### src/rtl/piso_tx_arbiter.sv
// Two-requester round-robin arbiter in front of a parallel-in, serial-out transmitter.
// Bytes go out MSB first, optionally followed by a fixed number of idle cycles.
module piso_tx_arbiter #(
  parameter int DATA_W = 8,
  parameter int GAP    = 1
) (
  input  logic            clk,
  input  logic            reset,
  input  logic            req0,
  input  logic [DATA_W:1] din0,
  input  logic            req1,
  input  logic [DATA_W:1] din1,
  input  logic            flush,
  output logic            ack0,
  output logic            ack1,
  output logic            q,
  output logic            valid,
  output logic            src,
  output logic            busy
);

  localparam int CNT_MAX = (DATA_W > GAP) ? DATA_W : GAP;
  localparam int CW      = $clog2(CNT_MAX + 1);

  typedef enum logic [1:0] {S_IDLE, S_SHIFT, S_GAP} state_t;

  state_t          state, state_n;
  logic [DATA_W:1] sreg, sreg_n;
  logic [CW-1:0]   cnt, cnt_n;
  logic            ptr, ptr_n;
  logic            src_n, ack0_n, ack1_n, q_n, valid_n, busy_n;
  logic            pending, winner, capture;

  assign pending = req0 | req1;
  // On contention the requester that was not served last wins; a lone request always wins.
  assign winner  = (req0 & req1) ? ~ptr : req1;

  always_comb begin
    state_n = state;
    sreg_n  = sreg;
    cnt_n   = cnt;
    ptr_n   = ptr;
    src_n   = src;
    capture = 1'b0;
    case (state)
      S_IDLE: begin
        if (!flush && pending) capture = 1'b1;
      end
      S_SHIFT: begin
        if (flush) begin
          state_n = S_IDLE;
          cnt_n   = '0;
        end else begin
          sreg_n = sreg << 1;
          cnt_n  = cnt + 1'b1;
          if (cnt == CW'(DATA_W - 1)) begin
            cnt_n = '0;
            if (GAP > 0)      state_n = S_GAP;
            else if (pending) capture = 1'b1;
            else              state_n = S_IDLE;
          end
        end
      end
      S_GAP: begin
        if (flush || cnt == CW'(GAP - 1)) begin
          state_n = S_IDLE;
          cnt_n   = '0;
        end else begin
          cnt_n = cnt + 1'b1;
        end
      end
      default: begin
        state_n = S_IDLE;
        cnt_n   = '0;
      end
    endcase

    // A capture (from IDLE or the back-to-back last-bit edge) overrides the shift.
    if (capture) begin
      sreg_n  = winner ? din1 : din0;
      cnt_n   = '0;
      ptr_n   = winner;
      src_n   = winner;
      state_n = S_SHIFT;
    end

    ack0_n  = capture & ~winner;
    ack1_n  = capture & winner;
    valid_n = (state_n == S_SHIFT);
    q_n     = valid_n & sreg_n[DATA_W];
    busy_n  = (state_n != S_IDLE);
  end

  always_ff @(posedge clk or negedge reset) begin
    if (!reset) begin
      state <= S_IDLE;
      sreg  <= '0;
      cnt   <= '0;
      ptr   <= 1'b1;
      src   <= 1'b0;
      ack0  <= 1'b0;
      ack1  <= 1'b0;
      q     <= 1'b0;
      valid <= 1'b0;
      busy  <= 1'b0;
    end else begin
      state <= state_n;
      sreg  <= sreg_n;
      cnt   <= cnt_n;
      ptr   <= ptr_n;
      src   <= src_n;
      ack0  <= ack0_n;
      ack1  <= ack1_n;
      q     <= q_n;
      valid <= valid_n;
      busy  <= busy_n;
    end
  end

endmodule

### config.mk
export PLATFORM = asap7
export DESIGN_NAME = piso_tx_arbiter
export DESIGN_NICKNAME = d
export VERILOG_FILES = /design/src/rtl/piso_tx_arbiter.sv
export SDC_FILE = /design/constraint.sdc
export NUM_CORES = 1
export LEC_CHECK = 0
export BUFFER_PORTS_ARGS = -buffer_cell BUFx2_ASAP7_75t_R
export CAP_MARGIN = 20
export CORE_ASPECT_RATIO = 0.5
export CORE_UTILIZATION = 46
export CORNER = TC
export CTS_CLUSTER_SIZE = 8
export DETAILED_ROUTE_END_ITERATION = 8
export PLACE_DENSITY = 0.72
export SYNTH_ARGS = -nofsm -noshare
export SYNTH_HDL_FRONTEND = slang
export SYNTH_SLANG_ARGS = --single-unit
### constraint.sdc
# times in ps, capacitances in fF
create_clock -name clk -period 350 [get_ports clk]
set_clock_uncertainty 5 [all_clocks]
set_input_delay 70 -clock clk [delete_from_list [all_inputs] [get_ports clk]]
set_output_delay 70 -clock clk [all_outputs]
set_load 1 [all_outputs]
==> flow_summary.yaml, run 1 <==
routing:
  drcViolationCount: 0
  vias: 1216
  avgRoutedWirePerCell_um: 1.62
  first_pass_iters: 2
  drt-initial-drc-count: 25
  vias_per_cell: 6.72
  routed_wl_um: 294
  ant_nets: 0
global_routing:
  grt_pass1_vias: 1146
  grt.total_usage_pct: 6.49
  grt_first_pass_wirelength_um: 501
  overflow: 0
  grt_max_degree: 21
clock_tree:
  cts_setup_buffers: 0
  htree_num_levels: 1
  cts.sinks: 20
  cts_buffers: 3
  clk_pin_slew_ps: 35
  max-clock-path-buffers: 2
  clock_latency_ps: 47
  holdBufCountCts: 0
  cts_root_buf: "BUFx2"
  cts_tree: "built"
  postCtsResizedCells: 0
timing:
  period_share_pct: 77.6
  rsz0062_at_grt: "no"
  fin_tns_setup_ps: 0
  hold_viol: 0
  relSlewSlack_pct: 62.9
  timing.final.crit_period_ps: 272
  setup_viol: 0
  tightest_slew_ps: 119
  max_freq_ghz: 3.68
  slew_viol_final: 0
placed_design:
  io_buffers: 26
  place_congestion: 0.526
  dp_hpwl_um: 221
die:
  num_rows: 14
  die_width_um: 10.3
  start_util_pct: 50.5
  ios: 27
  dieArea_um2: 62.8
  fp.dieH_um: 6.13
  core_um2: 31.0
synth:
  yosysSeqAreaShare_pct: 48.4
  synth-simple-area-share_pct: 25.0
  syn_avg_cell_area_um2: 0.146
  netlist_area_um2: 15.7
  synth_xor_area_share_pct: 0
  synth_comb_area_leader: "simple AND/OR/NAND/NOR gates"
  synth_compound_area_share_pct: 20.6
  yosys_warnings: 1
  synth_top_flop_cell: "DFFASRHQNx1"
  postSynthCellCount: 107
  synthAdderAreaFrac_pct: 0
  synthArstFlopShare_pct: 100
  synth_cell_types: 28
  ys_ff_latch: 20
setup_path:
  critPathMaxFanout: 12
  crit_arrival_ps: 299
  crit_slowest_cell: "DFFASRHQNx1"
  worst-r2r-cell-count: 4
  timing.rr.start: "state[1]$_DFF_PN0_"
  startpoint_type: "flop"
  path_cells: "INVx1 -> OR3x1 -> AO32x1 -> AOI22x1"
  reg2reg_setup_slack_ps: 78
  max_stage_delay_ps: 84
  startpoint: "state[1]$_DFF_PN0_"
  endpoint_kind: "flop"
  worstPathRequired_ps: 377
  reg2reg_to: "cnt[3]$_DFFE_PN0P_"
  critPathKind: "flop to flop"
  crit_end: "cnt[3]$_DFFE_PN0P_"
pwr:
  power_frac_seq_pct: 46.9
  power.switching_mw: 0.0559
  combPwrFrac_pct: 29.2
  worst_ir_drop_vdd_mv: 1.91
  power.clock.fraction_pct: 23.8
  switching_share_pct: 33.7
  p_int_mw: 0.110
  p_leak_nw: 12.2
  p_per_area_nw_per_um2: 8590
  total_power_mw: 0.166
finish:
  multiInputGateArea_um2: 7.14
  antennaDiodeCount: 0
  seqCellArea_um2: 7.58
  drive_above_1_share_pct: 30.7
  syn_to_final_growth_pct: 23.2
  final_common_cell: "BUFx2"
  final_cell_mix: "BUFx2, DFFASRHQNx1, TIEHIx1"
  fillerInstances: 169
  nets: 175
run:
  maxCapViolCount: 0
worst_hold_path:
  hold_class: "input port to async pin"
status:
  status: "complete, no violations"
-- cells by family after synthesis --
group	after synthesis
AOI/OAI and AO/OA	27
buffers and inverters	16
DFF	20
other	1
and+or+nand+nor	43
-- metrics by stage --
step | cell area, um2 | util, % | worst slack (ps) | hold WS, ps | instances
finish | 19.3 | 62.2 | 78.3 | 22.9 | 181
global route | 19.3 | 62.2 | 71.6 | 22.7 | 181
CTS | 19.3 | 62.2 | 80.6 | 24.5 | 181
detailed placement | 18.9 | 60.9 | 74.3 | 53.3 | 177
global placement | 18.9 | 60.9 | 74.8 | 53.0 | 177
floorplan | 16.5 | - | 97.1 | 38.3 | 126
-- registers in the layout, summed over array words and instances, names as in the netlist --
register	flops
ptr	1
state	1
busy	1
cnt	4
ack0	1
q	1
src	1
sreg	8
ack1	1
valid	1
-- metal layers --
| layer | wire, um | GRT usage, % | up-vias |
|---|---|---|---|
| M3 | 140 | 13.1 | 83 |
| M7 | 0 | 0 | - |
| M1 | - | - | 448 |
| M5 | 16 | 2.42 | 0 |
| M4 | 26 | 2.87 | 18 |
| M6 | 0 | 0 | 0 |
| M2 | 111 | 13.5 | 667 |
-- synth_stat cells (2+ instances only) --
cell,count,area [um2]
OA21x2,2,0.204
AND2x2,5,0.437
AND4x1,2,0.204
DFFASRHQNx1,20,7.58
NOR2x1,15,1.31
NAND2x1,4,0.350
AO32x1,8,0.933
AOI21x1,4,0.467
OR3x1,7,0.612
INVx1,12,0.525
OR4x2,3,0.350
AND3x1,2,0.175
OAI21x1,2,0.233
OR2x2,3,0.262
AO21x1,5,0.437
-- worst min path at each step --
stage                                from             endpoint  slack [ps]  cells past startpoint
after CTS                           reset       ack1$_DFF_PN0_          25                      1
after detailed placement  src$_DFFE_PN0P_      src$_DFFE_PN0P_          53                      1
final                               reset  sreg[2]$_DFFE_PN0P_          23                      1
after floorplan                     reset      ptr$_DFFE_PN1P_          38                      0
after global routing                reset  sreg[1]$_DFFE_PN0P_          23                      1
after global placement    src$_DFFE_PN0P_      src$_DFFE_PN0P_          53                      1
-- layout make-up --
class / count / share of cell area [%]
Multi-Input combinational cell: 70 / 37.0
Clock buffer: 4 / 2.04
Sequential cell: 20 / 39.3
Tap cell: 28 / 4.23
Tie cell: 20 / 4.54
Inverter: 13 / 3.02
Timing Repair Buffer: 26 / 9.83
-- power groups by stage --
| stage | registers, mW | logic, mW | clock network, mW |
|---|---|---|---|
| after global routing | 0.0784 | 0.0508 | 0.0420 |
| final | 0.0777 | 0.0484 | 0.0395 |
| after CTS | 0.0777 | 0.0484 | 0.0398 |
| after global placement | 0.0794 | 0.0478 | 0 |
| after floorplan | 0.0785 | 0.0378 | 0 |
| after detailed placement | 0.0795 | 0.0482 | 0 |
-- critical path: cells and delay by family (launching register included) --
| family | cells | cell delay [ps] |
|---|---|---|
| compound gates | 2 | 71 |
| buf+inv | 1 | 22 |
| simple gates | 1 | 73 |
| flops | 1 | 84 |
(Power assumes the default switching activity.)
==> run 2, diff against run 1 <==
--- a/config.mk
+++ b/config.mk
@@ -12,7 +12,7 @@
 export CORNER = TC
 export CTS_CLUSTER_SIZE = 8
 export DETAILED_ROUTE_END_ITERATION = 8
-export PLACE_DENSITY = 0.72
+export PLACE_DENSITY = 0.75
 export SYNTH_ARGS = -nofsm -noshare
 export SYNTH_HDL_FRONTEND = slang
 export SYNTH_SLANG_ARGS = --single-unit
==> constraint.sdc (replaced) <==
# times in ps, capacitances in fF
create_clock -name clk -period 220 [get_ports clk]
set_clock_uncertainty 5 [all_clocks]
set_input_delay 44 -clock clk [delete_from_list [all_inputs] [get_ports clk]]
set_output_delay 44 -clock clk [all_outputs]
set_load 1 [all_outputs]
==> run 2 against run 1 <==
The flow now finishes with violations (setup timing). Non-clock buffer count grew 20. Worst setup slack got worse by 92 ps. Largest cell class unchanged. Sequential share of layout area shrank 3.8 points. Global-route usage rose by 0.51 points.
==> flow_summary.yaml, run 2 (same netlist as run 1, synthesis figures left out) <==
status:
  status: "finished with violations"
  violations: "setup timing"
setup_path:
  worstPathRequired_ps: 171
  endpoint_kind: "primary output"
  critPathKind: "flop to primary output"
  critPathMaxFanout: 5
  startpoint_type: "flop"
  crit_arrival_ps: 185
die:
  core_um2: 31.0
  num_rows: 14
  dieArea_um2: 62.8
  ios: 27
  fp.dieH_um: 6.13
  die_width_um: 10.3
  start_util_pct: 50.5
global_routing:
  grt_pass1_vias: 1262
  grt_first_pass_wirelength_um: 540
  overflow: 0
  grt.total_usage_pct: 7.01
  grt_max_degree: 21
routing:
  avgRoutedWirePerCell_um: 1.61
  drt-initial-drc-count: 19
  ant_nets: 0
  vias_per_cell: 6.37
  routed_wl_um: 326
  vias: 1286
  first_pass_iters: 3
  drcViolationCount: 0
clock_tree:
  cts_root_buf: "BUFx2"
  max-clock-path-buffers: 2
  clock_latency_ps: 48
  clk_pin_slew_ps: 38
  cts.sinks: 20
  cts_buffers: 3
  htree_num_levels: 1
  cts_tree: "built"
pwr:
  p_per_area_nw_per_um2: 12700
  power.clock.fraction_pct: 19.4
  p_int_mw: 0.175
  combPwrFrac_pct: 36.4
  total_power_mw: 0.271
  p_leak_nw: 15.8
  power.switching_mw: 0.0968
  switching_share_pct: 35.7
  power_frac_seq_pct: 44.2
  worst_ir_drop_vdd_mv: 2.96
timing:
  period_share_pct: 106
  hold_slack_ps: 8.43
  fin_ws_ps: -13.6
  fin_tns_setup_ps: -39.1
  timing.final.crit_period_ps: 234
  max_freq_ghz: 4.28
  setup_viol: 7
  hold_viol: 0
  slew_viol_final: 0
  relSlewSlack_pct: 72.1
  tightest_slew_ps: 89.2
  rsz0062_at_grt: "yes"
placed_design:
  place_area_um2: 20.4
  io_buffers: 26
  dp_hpwl_um: 236
  place_congestion: 0.520
  pre_cts_slack_ps: -15.5
  dp.cells: 193
finish:
  seqCellArea_um2: 7.58
  fillerInstances: 168
  antennaDiodeCount: 0
  final_common_cell: "BUFx2"
  largest-register: "sreg"
  final_core_util_pct: 68.8
  drive_above_1_share_pct: 40.8
  multiInputGateArea_um2: 7.29
  largest_reg_flops: 8
  final_cell_mix: "BUFx2, DFFASRHQNx1, TIEHIx1"
  fin_area_um2: 21.3
  syn_to_final_growth_pct: 36.2
  fin_cells: 202
  nets: 196
  largestRegisters: "sreg (8), cnt (4)"
run:
  maxCapViolCount: 0
worst_hold_path:
  hold_class: "input port to flop"
==> run 2: repair_timing <==
| item | in CTS | in global routing |
|---|---|---|
| pin swaps | 2 | 4 |
| setup endpoints to repair | 13 | 16 |
| hold buffers | 1 | 0 |
| gates cloned | 1 | 0 |
| hold endpoints to repair | 19 | 0 |
| setup buffers | 1 | 2 |
| resized for setup | 8 | 0 |
==> run 2: worst max-delay path, stage by stage (launching register included) <==
cell	delay [ps]
DFFASRHQNx1	67
BUFx3	26
INVx2	10
BUFx6f	18
BUFx6f	15
==> run 2: power by group through the flow <==
stage                     clock network, mW  registers [mW]  logic [mW]
after floorplan                           0           0.125      0.0607
after global placement                    0           0.122      0.0917
after detailed placement                  0           0.123      0.0926
after CTS                            0.0531           0.120      0.0978
after global routing                 0.0560           0.121       0.103
final                                0.0527           0.120      0.0989
==> run 2: worst paths after layout <==
kind                                       from                   to  slack, ps  cells after the start
worst max-delay path            valid$_DFF_PN0_                valid        -14                      4
worst min-delay path                    din1[1]  sreg[1]$_DFFE_PN0P_          8                      2
worst max register to register  valid$_DFF_PN0_   cnt[3]$_DFFE_PN0P_        -12                      5
worst min register to register  src$_DFFE_PN0P_      src$_DFFE_PN0P_         52                      1
max in group asynchronous                 reset      ptr$_DFFE_PN1P_        151                      2
min in group asynchronous                 reset  sreg[1]$_DFFE_PN0P_         10                      2
==> run 2: metal layers <==
layer  GRT usage, %  wire, um  vias up
M7                0         0        -
M2             15.0       122      690
M1                -         -      493
M5             2.64        22        0
M4             2.74        27       21
M6                0         0        0
M3             14.0       153       82
==> run 2: area by class of cell <==
class | count | share of cell area (%)
sequential | 20 | 35.5
multi-input combinational | 71 | 34.2
timing repair buffer | 46 | 18.2
tie | 20 | 4.10
tap | 28 | 3.83
inverter | 13 | 2.80
clock buffer | 3 | 1.03
clock inverter | 1 | 0.342
